### src/rtl/uid_pkg.sv
// Shared UID geometry and helpers for the AR allocator and the R-channel ordering unit.
package uid_pkg;

   localparam int unsigned DEF_ID_WIDTH        = 4;
   localparam int unsigned DEF_MAX_OUTSTANDING = 16;
   localparam int unsigned DEF_PAYLOAD_W       = 64;

   localparam int unsigned ROW_W = $clog2(DEF_MAX_OUTSTANDING);
   localparam int unsigned COL_W = $clog2(DEF_MAX_OUTSTANDING);
   localparam int unsigned UID_W = ROW_W + COL_W;

   typedef logic [UID_W-1:0] uid_t;

   function automatic logic [ROW_W-1:0] uid_row(input uid_t uid);
      return uid[UID_W-1:COL_W];
   endfunction

   function automatic logic [COL_W-1:0] uid_col(input uid_t uid);
      return uid[COL_W-1:0];
   endfunction

   function automatic uid_t mk_uid(input logic [ROW_W-1:0] row, input logic [COL_W-1:0] col);
      return {row, col};
   endfunction

endpackage

### src/rtl/ar_uid_row_table.sv
// Per-row binding table: original ID, next allocation column and outstanding count per row.
module ar_uid_row_table #(
   parameter int unsigned ID_WIDTH = 4,
   parameter int unsigned NUM_ROWS = 16,
   parameter int unsigned NUM_COLS = 16,
   parameter int unsigned ROW_W    = 4,
   parameter int unsigned COL_W    = 4
) (
   input  logic                clk,
   input  logic                rst,
   input  logic [ID_WIDTH-1:0] lookup_id,
   input  logic                budget_ok,
   output logic                hit,
   output logic [ROW_W-1:0]    hit_row,
   output logic [ROW_W-1:0]    free_row,
   output logic                can_alloc,
   input  logic                alloc_en,
   input  logic [ROW_W-1:0]    alloc_row,
   output logic [COL_W-1:0]    alloc_col,
   input  logic                rel_en,
   input  logic [ROW_W-1:0]    rel_row,
   output logic                rel_empty,
   input  logic [ROW_W-1:0]    rd_row,
   output logic [ID_WIDTH-1:0] rd_id
);
   import uid_pkg::*;

   localparam logic [COL_W:0]   CntMax  = (COL_W+1)'(NUM_COLS);
   localparam logic [COL_W-1:0] ColLast = COL_W'(NUM_COLS - 1);

   logic [NUM_ROWS-1:0] row_valid_q, row_valid_d;
   logic [ID_WIDTH-1:0] row_orig_id_q [NUM_ROWS];
   logic [ID_WIDTH-1:0] row_orig_id_d [NUM_ROWS];
   logic [COL_W-1:0]    alloc_idx_q   [NUM_ROWS];
   logic [COL_W-1:0]    alloc_idx_d   [NUM_ROWS];
   logic [COL_W:0]      row_cnt_q     [NUM_ROWS];
   logic [COL_W:0]      row_cnt_d     [NUM_ROWS];
   logic [NUM_ROWS-1:0] inc, dec;
   logic                free_avail;

   always_comb begin
      hit        = 1'b0;
      hit_row    = '0;
      free_avail = 1'b0;
      free_row   = '0;
      for (int r = 0; r < NUM_ROWS; r++) begin
         if (row_valid_q[r] && row_orig_id_q[r] == lookup_id) begin
            hit     = 1'b1;
            hit_row = ROW_W'(r);
         end
      end
      // Descending scan leaves the lowest unbound row selected.
      for (int r = NUM_ROWS - 1; r >= 0; r--) begin
         if (!row_valid_q[r]) begin
            free_avail = 1'b1;
            free_row   = ROW_W'(r);
         end
      end
      can_alloc = budget_ok & (hit ? (row_cnt_q[hit_row] < CntMax) : free_avail);
   end

   assign alloc_col = alloc_idx_q[alloc_row];
   assign rel_empty = (row_cnt_q[rel_row] == '0);
   assign rd_id     = row_orig_id_q[rd_row];

   always_comb begin
      row_valid_d   = row_valid_q;
      row_orig_id_d = row_orig_id_q;
      alloc_idx_d   = alloc_idx_q;
      row_cnt_d     = row_cnt_q;
      inc           = '0;
      dec           = '0;
      for (int r = 0; r < NUM_ROWS; r++) begin
         inc[r] = alloc_en && (alloc_row == ROW_W'(r));
         dec[r] = rel_en && (rel_row == ROW_W'(r)) && (row_cnt_q[r] != '0);
         if (inc[r]) begin
            row_valid_d[r]   = 1'b1;
            row_orig_id_d[r] = lookup_id;
            alloc_idx_d[r]   = (alloc_idx_q[r] == ColLast) ? '0 : alloc_idx_q[r] + 1'b1;
         end
         row_cnt_d[r] = row_cnt_q[r] + (COL_W+1)'(inc[r]) - (COL_W+1)'(dec[r]);
         // A same-edge accept keeps the row bound even when the last slot retires.
         if (dec[r] && !inc[r] && row_cnt_q[r] == (COL_W+1)'(1)) begin
            row_valid_d[r] = 1'b0;
         end
      end
   end

   always_ff @(posedge clk) begin
      if (rst) begin
         row_valid_q <= '0;
         for (int r = 0; r < NUM_ROWS; r++) begin
            row_orig_id_q[r] <= '0;
            alloc_idx_q[r]   <= '0;
            row_cnt_q[r]     <= '0;
         end
      end else begin
         row_valid_q   <= row_valid_d;
         row_orig_id_q <= row_orig_id_d;
         alloc_idx_q   <= alloc_idx_d;
         row_cnt_q     <= row_cnt_d;
      end
   end

endmodule

### src/rtl/ar_uid_allocator.sv
// AR-side UID allocator: binds original IDs to rows, stamps {row,col} UIDs, restores IDs on free.
module ar_uid_allocator #(
   parameter int unsigned ID_WIDTH        = uid_pkg::DEF_ID_WIDTH,
   parameter int unsigned MAX_OUTSTANDING = uid_pkg::DEF_MAX_OUTSTANDING,
   parameter int unsigned NUM_ROWS        = MAX_OUTSTANDING,
   parameter int unsigned NUM_COLS        = MAX_OUTSTANDING,
   parameter int unsigned PAYLOAD_W       = uid_pkg::DEF_PAYLOAD_W,
   localparam int unsigned ROW_W          = $clog2(NUM_ROWS),
   localparam int unsigned COL_W          = $clog2(NUM_COLS),
   localparam int unsigned UID_W          = ROW_W + COL_W,
   localparam int unsigned CNT_W          = $clog2(MAX_OUTSTANDING + 1)
) (
   input  logic                 clk,
   input  logic                 rst,
   input  logic                 ar_in_valid,
   output logic                 ar_in_ready,
   input  logic [ID_WIDTH-1:0]  ar_in_id,
   input  logic [PAYLOAD_W-1:0] ar_in_payload,
   output logic                 ar_out_valid,
   input  logic                 ar_out_ready,
   output logic [UID_W-1:0]     ar_out_uid,
   output logic [PAYLOAD_W-1:0] ar_out_payload,
   input  logic                 free_req,
   input  logic [UID_W-1:0]     free_uid,
   output logic [ID_WIDTH-1:0]  restored_id,
   output logic [CNT_W-1:0]     outstanding_cnt,
   output logic                 free_err
);
   import uid_pkg::*;

   logic                 out_valid_q, out_valid_d;
   logic [UID_W-1:0]     out_uid_q, out_uid_d;
   logic [PAYLOAD_W-1:0] out_payload_q, out_payload_d;
   logic [CNT_W-1:0]     cnt_q, cnt_d;
   logic                 free_err_q;

   logic             hit, can_alloc, rel_empty;
   logic [ROW_W-1:0] hit_row, free_row, alloc_row, rel_row;
   logic [COL_W-1:0] alloc_col;
   logic             stage_ready, accept, free_ok, budget_ok;

   assign budget_ok   = (cnt_q < CNT_W'(MAX_OUTSTANDING));
   assign stage_ready = !out_valid_q | ar_out_ready;
   assign ar_in_ready = !rst & stage_ready & can_alloc;
   assign accept      = ar_in_valid & ar_in_ready;
   assign alloc_row   = hit ? hit_row : free_row;
   assign rel_row     = free_uid[UID_W-1:COL_W];
   assign free_ok     = free_req & !rel_empty;

   ar_uid_row_table #(
      .ID_WIDTH (ID_WIDTH),
      .NUM_ROWS (NUM_ROWS),
      .NUM_COLS (NUM_COLS),
      .ROW_W    (ROW_W),
      .COL_W    (COL_W)
   ) u_row_table (
      .clk       (clk),
      .rst       (rst),
      .lookup_id (ar_in_id),
      .budget_ok (budget_ok),
      .hit       (hit),
      .hit_row   (hit_row),
      .free_row  (free_row),
      .can_alloc (can_alloc),
      .alloc_en  (accept),
      .alloc_row (alloc_row),
      .alloc_col (alloc_col),
      .rel_en    (free_ok),
      .rel_row   (rel_row),
      .rel_empty (rel_empty),
      .rd_row    (rel_row),
      .rd_id     (restored_id)
   );

   always_comb begin
      out_valid_d   = out_valid_q;
      out_uid_d     = out_uid_q;
      out_payload_d = out_payload_q;
      cnt_d         = cnt_q;
      if (stage_ready) begin
         out_valid_d = accept;
         if (accept) begin
            out_uid_d     = {alloc_row, alloc_col};
            out_payload_d = ar_in_payload;
         end
      end
      unique case ({accept, free_ok})
         2'b10:   cnt_d = cnt_q + CNT_W'(1);
         2'b01:   cnt_d = cnt_q - CNT_W'(1);
         default: cnt_d = cnt_q;
      endcase
   end

   always_ff @(posedge clk) begin
      if (rst) begin
         out_valid_q   <= 1'b0;
         out_uid_q     <= '0;
         out_payload_q <= '0;
         cnt_q         <= '0;
         free_err_q    <= 1'b0;
      end else begin
         out_valid_q   <= out_valid_d;
         out_uid_q     <= out_uid_d;
         out_payload_q <= out_payload_d;
         cnt_q         <= cnt_d;
         free_err_q    <= free_req & rel_empty;
      end
   end

   assign ar_out_valid    = out_valid_q;
   assign ar_out_uid      = out_uid_q;
   assign ar_out_payload  = out_payload_q;
   assign outstanding_cnt = cnt_q;
   assign free_err        = free_err_q;

endmodule

### config.mk
export PLATFORM = ihp-sg13g2
export DESIGN_NAME = ar_uid_allocator
export DESIGN_NICKNAME = d
export VERILOG_FILES = /design/src/rtl/uid_pkg.sv /design/src/rtl/ar_uid_row_table.sv /design/src/rtl/ar_uid_allocator.sv
export SDC_FILE = /design/constraint.sdc
export NUM_CORES = 1
export LEC_CHECK = 0
export BUFFER_PORTS_ARGS = -buffer_cell sg13g2_buf_2
export CORE_ASPECT_RATIO = 1.25
export CORE_UTILIZATION = 45
export DETAILED_ROUTE_END_ITERATION = 6
export GPL_TIMING_DRIVEN = 1
export PLACE_DENSITY = 0.75
export SLEW_MARGIN = 20
export SYNTH_ARGS = -nofsm -noshare
export SYNTH_HDL_FRONTEND = slang
export SYNTH_SLANG_ARGS = --single-unit
### constraint.sdc
create_clock -name clk -period 3.02 [get_ports clk]
set_input_delay 0.302 -clock clk [delete_from_list [all_inputs] [get_ports clk]]
set_output_delay 0.302 -clock clk [all_outputs]
set_load 0.01 [all_outputs]
# After elaboration in Yosys (flattened, before gate mapping)
# Cells that the tools add are included.
dict set report classes {
  order_cmp 5
  bitwise_logic 10
  reduce_logical 152
  add_sub_neg 50
  mux 94
  n_eq_ne 80
}
# cell count
set op_table {}
lappend op_table {{$mux W4} 45}
lappend op_table {{$eq A4 B4 Y1 const B} 32}
lappend op_table {{$logic_and A1 B1 Y1} 96}
lappend op_table {{$add A5 B1 Y5} 16}
lappend op_table {{$eq A5 B1 Y1 const B} 16}
lappend op_table {{$reduce_bool A5 Y1} 16}
lappend op_table {{$sub A5 B1 Y5} 16}
lappend op_table {{$add A4 B1 Y4 const B} 16}
lappend op_table {{$eq A4 B4 Y1} 16}
lappend op_table {{$bmux W5 S4} 2}
lappend op_table {{$mux W1} 34}
lappend op_table {{$bmux W4 S4} 2}
lappend op_table {{$eq A4 B3 Y1 const B} 8}
lappend op_table {{$reduce_or A2 Y1} 16}
lappend op_table {{$mux W5} 4}
lappend op_table {{$logic_not A1 Y1} 19}
lappend op_table {{$eq A4 B2 Y1 const B} 4}
lappend op_table {{$ge A5 B5 Y1 const B} 3}
lappend op_table {{$not A4 Y5} 3}
lappend op_table {{$mux W3} 4}
lappend op_table {{$lt A5 B5 Y1 const B} 2}
lappend op_table {{$pmux W5 S2} 1}
lappend op_table {{$eq A4 B1 Y1 const B} 2}
lappend op_table {{$logic_not A4 Y1} 2}
lappend op_table {{other kinds (10)} 16}
dict set report totals {
  reg_bits 303
  output_inout_bits 84
}

# Longest topological paths before layout
# Gate-level depths: netlist of run 1.
dict set report logic_depth {
  depth_word 31
  mapped_depth 21
  mapped_depth_nobuf 11
}

# Modules after synthesis
# From an unflattened synthesis of run 1, not the netlist that was laid out.
dict set report hier_totals {
  hier_cells 1832
  area_unflattened_um2 31200.0
}
# mod cells_each seq_area_each_um2 n_inst area_per_inst_um2
set modules_own_cells {}
lappend modules_own_cells {ar_uid_row_table 1466 10973.5 1 24706.3}
lappend modules_own_cells {ar_uid_allocator 366 3870.1 1 6493.7}

# Worst setup path before layout of run 1
# Ideal clock, no wire load.
dict set report synth_timing {
  path_kind {input port to flip-flop}
  startpoint {in ar_in_id[1]}
  endpoint {reg u_row_table.row_cnt_q[33] (netlist bit)}
  required_time_ns 2.898
  t_arrival_ns 2.413
  setup_slack_ns 0.485
  cell_stages 18
  cell_sequence {buf_8 > buf_16 > xnor2_1 > and2_1 > and2_1 > buf_2 > nor4_1 > a21o_2 > buf_8 > mux2_1 > mux4_1 > a221oi_1 > buf_8 > nand4_1 > buf_4 > buf_16 > mux2_1 > mux2_1}
}
dict set report synth_between {
  elab_chain_len 29
}
# element line_no
set synth_lines {}
lappend synth_lines {{start, declared} ar_uid_allocator.sv:17} ;# input logic [ID_WIDTH-1:0] ar_in_id,
lappend synth_lines {{$eq A4 B4 Y1} ar_uid_row_table.sv:47} ;# if (row_valid_q[r] && row_orig_id_q[r] == lookup_id) begin
lappend synth_lines {{$logic_and A1 B1 Y1} ar_uid_row_table.sv:47}
lappend synth_lines {{$mux W1} ar_uid_row_table.sv:47}
lappend synth_lines {{$mux W2 (2 in series)} ar_uid_row_table.sv:47}
lappend synth_lines {{$mux W3 (4 in series)} ar_uid_row_table.sv:47}
lappend synth_lines {{$mux W4 (8 in series)} ar_uid_row_table.sv:47}
lappend synth_lines {{$not A4 Y5 (not written as such)} ar_uid_row_table.sv:59} ;# can_alloc = budget_ok & (hit ? (row_cnt_q[hit_row] < CntMax) : free_avail);
lappend synth_lines {{$bmux W5 S4} ar_uid_row_table.sv:59}
lappend synth_lines {{$mux W5 (not written as such) (2 in series)} ar_uid_row_table.sv:59}
lappend synth_lines {{$lt A5 B5 Y1} ar_uid_row_table.sv:59}
lappend synth_lines {{$mux W1} ar_uid_row_table.sv:59}
lappend synth_lines {{$and A1 B1 Y1} ar_uid_row_table.sv:59}
lappend synth_lines {{$and A1 B1 Y1} ar_uid_allocator.sv:44} ;# assign ar_in_ready = !rst & stage_ready & can_alloc;
lappend synth_lines {{$and A1 B1 Y1} ar_uid_allocator.sv:45} ;# assign accept = ar_in_valid & ar_in_ready;
lappend synth_lines {{$logic_and A1 B1 Y1 (*)} ar_uid_row_table.sv:74} ;# inc[r] = alloc_en && (alloc_row == ROW_W'(r));
lappend synth_lines {{$add A5 B1 Y5 (*)} ar_uid_row_table.sv:81} ;# row_cnt_d[r] = row_cnt_q[r] + (COL_W+1)'(inc[r]) - (COL_W+1)'(dec[r]);
lappend synth_lines {{$sub A5 B1 Y5 (*)} ar_uid_row_table.sv:81}
lappend synth_lines {{end signal, assigned} ar_uid_row_table.sv:101} ;# row_cnt_q <= row_cnt_d;
lappend synth_lines {{end, declared} ar_uid_row_table.sv:36} ;# logic [COL_W:0] row_cnt_q [NUM_ROWS];
# Every way passes the cells marked *; elsewhere a longest branch is shown, timed or not. The select of a mux whose other input is x is not followed.
# A chain may end at the register's enable or synchronous reset.

# Final worst setup path of run 1
dict set report layout_timing {
  startpoint {in ar_in_id[3]}
  endpoint {out ar_in_ready}
}
dict set report layout_between {
  elab_chain_len 25
}
# element line_no
set layout_lines {}
lappend layout_lines {{$eq A4 B4 Y1} ar_uid_row_table.sv:47}
lappend layout_lines {{$logic_and A1 B1 Y1} ar_uid_row_table.sv:47}
lappend layout_lines {{$mux W1} ar_uid_row_table.sv:47}
lappend layout_lines {{$mux W2 (2 in series)} ar_uid_row_table.sv:47}
lappend layout_lines {{$mux W3 (4 in series)} ar_uid_row_table.sv:47}
lappend layout_lines {{$mux W4 (8 in series)} ar_uid_row_table.sv:47}
lappend layout_lines {{$not A4 Y5 (not written as such)} ar_uid_row_table.sv:59}
lappend layout_lines {{$bmux W5 S4} ar_uid_row_table.sv:59}
lappend layout_lines {{$mux W5 (not written as such) (2 in series)} ar_uid_row_table.sv:59}
lappend layout_lines {{$lt A5 B5 Y1} ar_uid_row_table.sv:59}
lappend layout_lines {{$mux W1 (*)} ar_uid_row_table.sv:59}
lappend layout_lines {{$and A1 B1 Y1 (*)} ar_uid_row_table.sv:59}
lappend layout_lines {{$and A1 B1 Y1 (*)} ar_uid_allocator.sv:44}
lappend layout_lines {{end, declared} ar_uid_allocator.sv:16} ;# output logic ar_in_ready,
# Marks and branches as above.

==> results of run 1 <==
where the power goes:
part | switching [W] | internal, W | total, W
clock | 0.00123 | 0.00236 | 0.00359
sequential | 0.0000383 | 0.00554 | 0.00558
combinational | 0.000333 | 0.000258 | 0.000592
metal layers:
metal,wire [µm],part of all wire,global-route usage
Metal4,4260,0.062,0.00568
Metal3,25300,0.37,0.121
Metal2,39400,0.57,0.259
Metal5,22,0.00032,0
worst max-delay path by stage:
stage                                  startpoint  slack [ns]                        end
finish                                ar_in_id[3]        0.17                ar_in_ready
global route        u_row_table.row_orig_id_q[20]        0.01                ar_in_ready
CTS                                   ar_in_id[1]        0.08                ar_in_ready
detailed placement                    ar_in_id[1]       -0.05         ar_out_payload[40]
global placement                      ar_in_id[1]       0.005   u_row_table.row_cnt_q[6]
floorplan                             ar_in_id[1]        0.49  u_row_table.row_cnt_q[33]
layout by cell type, fill, tap and decap left out, types with 4 or more instances in the layout:
| master | instances |
|---|---|
| nand4_1 | 73 |
| o21ai_1 | 52 |
| nor4_2 | 9 |
| buf_2 | 179 |
| nand2b_1 | 27 |
| tiehi | 303 |
| nor4_1 | 36 |
| nor3_1 | 50 |
| nor3_2 | 6 |
| buf_4 | 7 |
| xnor2_1 | 51 |
| a21oi_1 | 178 |
| buf_1 | 207 |
| nor2_1 | 170 |
| or2_1 | 19 |
| and2_1 | 76 |
| mux2_1 | 100 |
| mux4_1 | 40 |
| nand2_1 | 275 |
| and3_1 | 33 |
| or3_1 | 4 |
| or4_1 | 12 |
| xor2_1 | 84 |
| inv_1 | 53 |
| buf_16 | 49 |
| buf_8 | 12 |
| nand3b_1 | 7 |
| a221oi_1 | 5 |
| a22oi_1 | 23 |
| nand2_2 | 4 |
| nor2b_1 | 57 |
| nand3_1 | 60 |
| a21o_1 | 21 |
| dfrbpq_1 | 303 |
cells by family after synthesis:
| family | synth area share |
|---|---|
| buffers and inverters | 0.0838 |
| DFF | 0.438 |
| other | 0.000214 |
| xor gates and xnor gates | 0.0578 |
| muxes | 0.0985 |
| AOI/OAI and AO/OA | 0.0801 |
| and+or+nand+nor | 0.242 |
final cells by class:
cell class / count / area (µm²) / share of cell area
multi-input combinational: 1483 / 16200 / 0.413
sequential: 303 / 14800 / 0.378
timing repair buffer: 405 / 3510 / 0.0893
clock buffer: 49 / 2220 / 0.0566
tie: 303 / 2200 / 0.0560
inverter: 53 / 290 / 0.00739
clock inverter: 1 / 5.44 / 0.000139
repair_timing:
action | in CTS | in global routing
setup buffers | 0 | 1
gates resized for setup | 0 | 6
endpoints found under the setup margin | 0 | 1
cells in the mapped netlist (3+ instances only):
| cell | instances |
|---|---|
| a221oi_1 | 5 |
| buf_16 | 8 |
| nand2b_1 | 27 |
| nor2b_1 | 58 |
| nand2_2 | 4 |
| nand3b_1 | 7 |
| nand2_1 | 275 |
| a22oi_1 | 23 |
| nor2_1 | 170 |
| or3_1 | 4 |
| buf_8 | 13 |
| and4_1 | 3 |
| buf_4 | 22 |
| xnor2_1 | 51 |
| mux2_1 | 100 |
| nor4_1 | 36 |
| nor3_1 | 51 |
| nor2_2 | 3 |
| a21o_1 | 22 |
| and2_1 | 76 |
| a21oi_1 | 178 |
| mux4_1 | 40 |
| nand3_1 | 60 |
| or2_1 | 19 |
| buf_1 | 150 |
| or4_1 | 12 |
| nand4_1 | 73 |
| dfrbpq_1 | 303 |
| o21ai_1 | 52 |
| buf_2 | 52 |
| nor4_2 | 9 |
| inv_1 | 52 |
| xor2_1 | 84 |
| nor3_2 | 5 |
| and3_1 | 33 |
worst max-delay path, delay by kind of cell:
family	cells	cell delay [ns]
AOI/OAI and AO/OA	3	0.45
xor gates and xnor gates	1	0.10
buffers and inverters	8	0.87
and+or+nand+nor	3	0.44
muxes	2	0.37
flip-flops by register name, summed over array words and instances (netlist names):
name / cells
free_err: 1
u_row_table.row_valid_q: 16
ar_out_payload: 64
ar_out_valid: 1
outstanding_cnt: 5
ar_out_uid: 8
u_row_table.alloc_idx_q: 64
u_row_table.row_orig_id_q: 64
u_row_table.row_cnt_q: 80
stage by stage:
| step | total power, W | setup TNS [ns] | hold WS [ns] |
|---|---|---|---|
| 5_1_grt | 0.0100 | 0 | 0.133 |
| 2_1_floorplan | 0.00603 | 0 | 0.270 |
| 3_5_place_dp | 0.00621 | -0.540 | 0.287 |
| 3_3_place_gp | 0.00619 | 0 | 0.285 |
| 6_report | 0.00977 | 0 | 0.203 |
| 4_1_cts | 0.00978 | 0 | 0.138 |
==> reports/qor.txt, run 1 <==
outcome: finished, final reports clean
Most Frequent Cell on Critical Path: buf_8
R2R Setup Slk: 0.36 ns
diode insertion count for antenna repair: 0
leakage power: 2380 nW
num tapcells: 0
DIE HEIGHT: 342 µm
Seq/Total Area, Yosys: 0.438
weighted congestion reported at the end of routability-driven placement: 0.456
origin of the worst min-delay path: ar_in_payload[44]
Syn. warnings: 1
Clock Latency Late Sink: 0.27 ns
maximum number of pins on one net before global-route repair: 9
worst-margin pin slew: 0.391 ns
DIE WIDTH: 281 µm
Hold WC Path Type: in -> reg
DRC marker count from the first detailed-route iteration: 1,015
max-slew violation count: 0
all-layer global routing usage: 0.0933
I/O pins: 165
TritonCTS clock tree: done
clock skew: 0.00805 ns
first-pass GRT wire length: 107 mm
#FFs+latches synth: 303
DP Area: 37,000 µm²
# hold bufs at CTS: 0
CP cell instances: buf_2 -> buf_8 -> xor2_1 -> nor3_1 -> a22oi_1 -> nand3b_1 -> a21o_2 -> buf_8 -> mux2_1 -> mux4_1 -> buf_1 -> a22oi_1 -> buf_8 -> buf_1 -> buf_4 -> and2_1 -> buf_2
number of global-route vias before repair: 15,300
Final Cell Area: 39,300 µm²
Max Clock Freq: 351 MHz
antenna violations before repair: 0
crit-path max FO: 8
final worst setup slack: 0.169 ns
Yosys cell types: 40
H-tree depth reported by CTS: 3
max_slew headroom: 0.844
number of instances in the synthesized netlist: 2,085
worst voltage drop across the vdd grid: 5630 µV
instance count along the most critical hold path: 3
post-place setup slack: -0.0486 ns
number of maximum-capacitance constraint violations: 0
standard-cell rows: 80
Total Nets Final: 2,677
Min-Delay Endpoint: ar_out_payload[44]
Post-synth top flop: dfrbpq_1
Register-to-Register Path Depth: 15
Startpoint Class: input pin
number of vias per cell: 6.04
Remaining Overflow, GRT: 0
average wire length per cell after detail routing: 26.6 µm
reg-to-reg critical path endpoint: ar_out_payload[38]
total number of clock tree sinks: 303
arrival time reported for the critical path endpoint: 2.55 ns
fraction of final layout cells sized beyond drive strength 1: 0.106
number of detailed-route iterations in the first pass: 5
top cell type by total area after synthesis: dfrbpq_1
hpwl dp: 55.1 mm
endpoint type of the worst setup path: primary output
number of hold violations in the final report: 0
signed area change from the synthesized netlist to the final layout: 15.9%
ratio of total power to cell area: 249 nW/µm²
number of fill cells in the layout: 4,070
Slowest-stage cell, CP: nor3_1
Critical Path RT: 2.72 ns
max-fanout violation count: 0
final setup vio count: 0
buffer levels on the longest clock path: 3
Routed Antenna Nets: 0
vias: 15,700
largest stage delay on the critical path: 0.27 ns
initial core utilization: 0.458
post-route clock period utilization: 0.944
Post-route DRC: 0
mean area per synthesized cell: 16.3 µm²
Post-Place Cells: 2,546
IO Port Bufs: 160
wire length after detailed routing: 69.0 mm
Core Util, Final: 0.531
minimum period implied by the final worst setup slack: 2.85 ns
number of clock buffers inserted by TritonCTS: 47
final non-filler cell total: 2,597
post-synthesis cell area: 33,900 µm²
cell types with the largest area share after synthesis: dfrbpq_1 44%, nand2_1 5.9%, mux2_1 5.4%
startpoint-to-endpoint class of the critical path: in -> out
cell chosen for the clock root: buf_16
area of the die: 95,900 µm²
startpoint of the most critical register-to-register path: u_row_table.row_orig_id_q[20]
unrepaired setup endpoints after global routing: no
Std-Cell Core Area: 74,000 µm²
clock transition at the registers of the reported paths: 0.02 ns
top cell type's share of synthesized area: 0.438
(Power assumes the default switching activity.)
==> run 2, diff against run 1 <==
--- a/config.mk
+++ b/config.mk
@@ -7,10 +7,10 @@
 export LEC_CHECK = 0
 export BUFFER_PORTS_ARGS = -buffer_cell sg13g2_buf_2
 export CORE_ASPECT_RATIO = 1.25
-export CORE_UTILIZATION = 45
+export CORE_UTILIZATION = 50
 export DETAILED_ROUTE_END_ITERATION = 6
 export GPL_TIMING_DRIVEN = 1
-export PLACE_DENSITY = 0.75
+export PLACE_DENSITY = 0.81
 export SLEW_MARGIN = 20
 export SYNTH_ARGS = -nofsm -noshare
 export SYNTH_HDL_FRONTEND = slang
==> run 2 against run 1 <==
Effect of this change:
- via count rose by 1.9%
- flip-flop and latch count did not move
- setup slack improved by 0.017 ns
- clock power barely moved
- count of clock-buffer cells in the layout did not move
- sequential share of layout area fell by 0.080 points
- worst hold slack got worse by 0.00097 ns
- cell count fell by 0.19%
- design area rose by 0.21%
- routed wire length rose by 1.8%
- first-iteration DRC count rose by 14%
==> reports/qor.txt, run 2 (same netlist as run 1, synthesis figures left out) <==
total number of clock tree sinks: 303
Total Nets Final: 2,672
clock transition at the registers of the reported paths: 0.02 ns
max-slew violation count: 0
crit-path max FO: 8
fraction of final layout cells sized beyond drive strength 1: 0.115
Post-route DRC: 0
Remaining Overflow, GRT: 0
Critical Path RT: 2.72 ns
clock skew: 0.00467 ns
buffer levels on the longest clock path: 3
CP delay by family, top: buffers and inverters
number of vias per cell: 6.17
post-route setup TNS: 0 ns
DIE HEIGHT: 326 µm
largest stage delay on the critical path: 0.25 ns
Clock Latency Late Sink: 0.27 ns
Levels on crit path: 16
final setup vio count: 0
vias: 16,000
final non-filler cell total: 2,592
DRC marker count from the first detailed-route iteration: 1,159
worst-margin pin slew: 0.478 ns
post-route clock period utilization: 0.938
DIE WIDTH: 268 µm
Register-to-Register Path Depth: 16
number of maximum-capacitance constraint violations: 0
arrival time reported for the critical path endpoint: 2.53 ns
H-tree depth reported by CTS: 3
antenna violations before repair: 0
number of global-route vias before repair: 15,400
Startpoint Class: input pin
number of hold violations in the final report: 0
leakage power: 1940 nW
Hold WC Path Type: in -> reg
cell chosen for the clock root: buf_16
worst voltage drop across the vdd grid: 5640 µV
area taken by multi-input logic gates: 16,200 µm²
Std-Cell Core Area: 66,700 µm²
sum of buffers and inverters on the critical path: 7
number of detailed-route iterations in the first pass: 5
weighted congestion reported at the end of routability-driven placement: 0.538
commonest non-fill, non-tap cells in the layout: 303 x dfrbpq_1, 303 x tiehi, 275 x nand2_1
ratio of total power to cell area: 248 nW/µm²
FF/Latch Area: 14,800 µm²
wire length after detailed routing: 70.2 mm
I/O pins: 165
number of clock buffers inserted by TritonCTS: 47
average wire length per cell after detail routing: 27.1 µm
number of fill cells in the layout: 3,418
signed area change from the synthesized netlist to the final layout: 16.2%
register containing the most flip-flops in the final layout: u_row_table.row_cnt_q
all-layer global routing usage: 0.103
Post-Place Cells: 2,539
startpoint-to-endpoint class of the critical path: in -> out
standard-cell rows: 76
num tapcells: 0
Max Clock Freq: 353 MHz
outcome: finished, final reports clean
instance count along the most critical hold path: 3
initial core utilization: 0.508
diode insertion count for antenna repair: 0
first-pass GRT wire length: 108 mm
DR WL Metal4: 5.27 mm
TritonCTS clock tree: done
IO Port Bufs: 160
hpwl dp: 55.9 mm
area of the die: 87,400 µm²
routed length on Metal2: 40.1 mm
minimum period implied by the final worst setup slack: 2.83 ns
Most Frequent Cell on Critical Path: buf_2
top routing layer in use: Metal5
Slowest-stage cell, CP: mux4_1
max-fanout violation count: 0
max_slew headroom: 0.809
CP cell instances: buf_2 -> buf_1 -> xor2_1 -> nor3_1 -> nand3_1 -> nand3b_1 -> a21o_2 -> buf_4 -> mux2_1 -> mux4_1 -> a22oi_1 -> buf_2 -> buf_8 -> buf_2 -> and2_1 -> buf_2
endpoint type of the worst setup path: primary output
max FFs per register: 80
unrepaired setup endpoints after global routing: no
sum of Metal3 wire segment lengths after detailed routing: 24.8 mm
Routed Antenna Nets: 0
# hold bufs at CTS: 0
maximum number of pins on one net before global-route repair: 9
-- run 2: layout make-up --
class,count,area share
Timing Repair Buffer,400,0.0911
Clock inverter,1,0.000138
Multi-Input combinational cell,1483,0.412
Tie cell,303,0.0558
Clock buffer,49,0.0564
Sequential cell,303,0.377
Inverter,53,0.00737
-- run 2: tightest hold or removal path, delay by kind of cell --
family	cells	cell delay, ns
buffers and inverters	2	0.09
AND/OR/NAND/NOR	1	0.03
-- run 2: timing repair --
action                                  4_1_cts  5_1_grt
endpoints found under the hold margin         0        0
endpoints found under the setup margin        0       21
resized for setup                             0        2
setup buffers                                 0        3
-- run 2: through the flow --
step                worst slack, ns  instance area (µm²)  hold WS (ns)   util  total power (W)
floorplan                     0.485                36100         0.270      -          0.00603
global placement            -0.0126                37100         0.286  0.556          0.00620
detailed placement          -0.0751                37100         0.288  0.556          0.00622
CTS                         0.00281                39300         0.153  0.589          0.00978
global route               0.000672                39400         0.157  0.590           0.0100
finish                        0.186                39400         0.202  0.590          0.00976
-- run 2: final timing paths --
check,from,endpoint,slack [ns]
worst max-delay path,ar_in_id[3],ar_in_ready,0.19
worst min-delay path,free_req,free_err,0.20
worst max register to register,u_row_table.row_orig_id_q[20],ar_out_payload[55],0.29
worst min register to register,ar_out_payload[49],ar_out_payload[49],0.30
-- run 2: where the power goes --
| part | total [W] | switching (W) | internal (W) |
|---|---|---|---|
| sequential | 0.00558 | 0.0000402 | 0.00554 |
| combinational | 0.000603 | 0.000337 | 0.000265 |
| clock | 0.00358 | 0.00121 | 0.00236 |
| total | 0.00976 | 0.00159 | 0.00817 |
-- run 2: layer usage --
| metal | GRT usage | vias up |
|---|---|---|
| Metal1 | - | 8043 |
| Metal2 | 0.292 | 7276 |
| Metal3 | 0.128 | 675 |
| Metal4 | 0.0117 | 3 |
| Metal5 | 0 | - |
==> run 3, diff against run 2 <==
==> constraint.sdc (replaced) <==
create_clock -name clk -period 2.8 [get_ports clk]
set_input_delay 0.28 -clock clk [delete_from_list [all_inputs] [get_ports clk]]
set_output_delay 0.28 -clock clk [all_outputs]
set_load 0.01 [all_outputs]
==> run 3 against run 2 <==
Effect of this change:
- first-iteration DRC count is 1.6% lower
- clock skew is 0.0017 ns higher
- via count is 1.3% higher
- critical path type unchanged
- largest cell class unchanged
==> reports/qor.txt, run 3 (same netlist as run 1, synthesis figures left out) <==
clock transition at the registers of the reported paths: 0.02 ns
Total Nets Final: 2,693
number of vias per cell: 6.20
post-route clock period utilization: 0.960
# hold bufs at CTS: 0
Remaining Overflow, GRT: 0
H-tree depth reported by CTS: 3
number of global-route vias before repair: 15,700
clock skew: 0.00633 ns
Slowest-stage cell, CP: nor4_1
CP delay by family, top: buffers and inverters
register containing the most flip-flops in the final layout: u_row_table.row_cnt_q
endpoint type of the worst setup path: primary output
area of the die: 87,400 µm²
ratio of total power to cell area: 266 nW/µm²
sum of buffers and inverters on the critical path: 8
startpoint-to-endpoint class of the critical path: in -> out
Max Clock Freq: 372 MHz
max_slew headroom: 0.829
worst voltage drop across the vdd grid: 5750 µV
Most Frequent Cell on Critical Path: buf_2
number of maximum-capacitance constraint violations: 0
crit-path max FO: 8
number of clock buffers inserted by TritonCTS: 47
first-pass GRT wire length: 110 mm
max FFs per register: 80
DIE WIDTH: 268 µm
max-slew violation count: 0
final non-filler cell total: 2,613
all-layer global routing usage: 0.106
wire length after detailed routing: 71.1 mm
initial core utilization: 0.508
hpwl dp: 56.5 mm
Metal3 Resource Use GR: 0.132
average wire length per cell after detail routing: 27.2 µm
TritonCTS clock tree: done
I/O pins: 165
leakage power: 1940 nW
Startpoint Class: input pin
number of hold violations in the final report: 0
Post-route DRC: 0
outcome: finished, final reports clean
largest stage delay on the critical path: 0.26 ns
minimum period implied by the final worst setup slack: 2.69 ns
Clock Latency Late Sink: 0.27 ns
signed area change from the synthesized netlist to the final layout: 17.0%
Std-Cell Core Area: 66,700 µm²
DRC marker count from the first detailed-route iteration: 1,140
GRT Metal2 Usage: 0.303
weighted congestion reported at the end of routability-driven placement: 0.527
unrepaired setup endpoints after global routing: yes
final setup vio count: 0
Critical Path RT: 2.52 ns
Routed Antenna Nets: 0
maximum number of pins on one net before global-route repair: 9
buffer levels on the longest clock path: 3
arrival time reported for the critical path endpoint: 2.41 ns
vias: 16,200
max-fanout violation count: 0
worst-margin pin slew: 0.428 ns
GRT Metal4 Usage: 0.00693
num tapcells: 0
Hold WC Path Type: in -> reg
commonest non-fill, non-tap cells in the layout: 303 x dfrbpq_1, 303 x tiehi, 275 x nand2_1
cell chosen for the clock root: buf_16
DIE HEIGHT: 326 µm
busiest metal layer after global routing: Metal2
antenna violations before repair: 0
post-place setup slack: -0.112 ns
fraction of final layout cells sized beyond drive strength 1: 0.118
CP cell instances: buf_2 -> buf_8 -> buf_1 -> xor2_1 -> nor4_1 -> nand3b_1 -> a21o_2 -> buf_2 -> mux2_1 -> mux4_1 -> buf_1 -> a22oi_1 -> buf_4 -> buf_4 -> and2_1 -> buf_2
IO Port Bufs: 160
diode insertion count for antenna repair: 0
Post-Place Cells: 2,559
final worst setup slack: 0.113 ns
total number of clock tree sinks: 303
standard-cell rows: 76
number of detailed-route iterations in the first pass: 5
==> run 3: worst reg2reg max path: cells and delay by family, from the launching register on <==
| kind | cells | stage delay, ns |
|---|---|---|
| compound gates | 2 | 0.40 |
| xor+xnor | 1 | 0.15 |
| buf+inv | 2 | 0.23 |
| flops | 1 | 0.22 |
| simple gates | 8 | 1.51 |
==> run 3: repair_timing <==
action	in CTS	in global routing
pin swaps	0	2
setup endpoints to repair	1	10
resized for setup	3	9
setup buffers	0	4
==> run 3: metal layers <==
layer / up-vias / routed length (µm)
Metal3: 675 / 25200
Metal2: 7447 / 41100
Metal4: 3 / 4840
Metal5: - / 11
Metal1: 8086 / -
==> run 3: where the power goes <==
part | internal (W) | switching (W)
registers | 0.00598 | 0.0000439
clock network | 0.00255 | 0.00133
logic | 0.000290 | 0.000369
total | 0.00882 | 0.00174
==> run 3: per-stage QoR <==
step	total power [W]	cell area, µm²	setup TNS [ns]	hold slack [ns]	util
after floorplan	0.00651	36100	0	0.270	-
after global placement	0.00669	37300	-0.297	0.284	0.560
after detailed placement	0.00671	37300	-4.96	0.290	0.560
after CTS	0.0106	39600	0	0.122	0.593
after global routing	0.0108	39700	-0.00993	0.124	0.594
final	0.0106	39700	0	0.174	0.594
==> run 3: area by class of cell <==
type | instances | area [µm²]
clock inverter | 1 | 5.44
timing repair buffer | 421 | 3850
clock buffer | 49 | 2220
fill | 3381 | 27100
sequential | 303 | 14800
tie | 303 | 2200
inverter | 53 | 290
multi-input combinational | 1483 | 16300
==> run 3: final timing paths <==
kind	start	to	slack, ns	cells past startpoint
setup reg to reg	u_row_table.row_orig_id_q[18]	u_row_table.alloc_idx_q[35]	0.18	13
hold reg to reg	ar_out_payload[60]	ar_out_payload[60]	0.30	2
hold / removal	free_req	free_err	0.17	3
setup / recovery	ar_in_id[2]	ar_in_ready	0.11	16
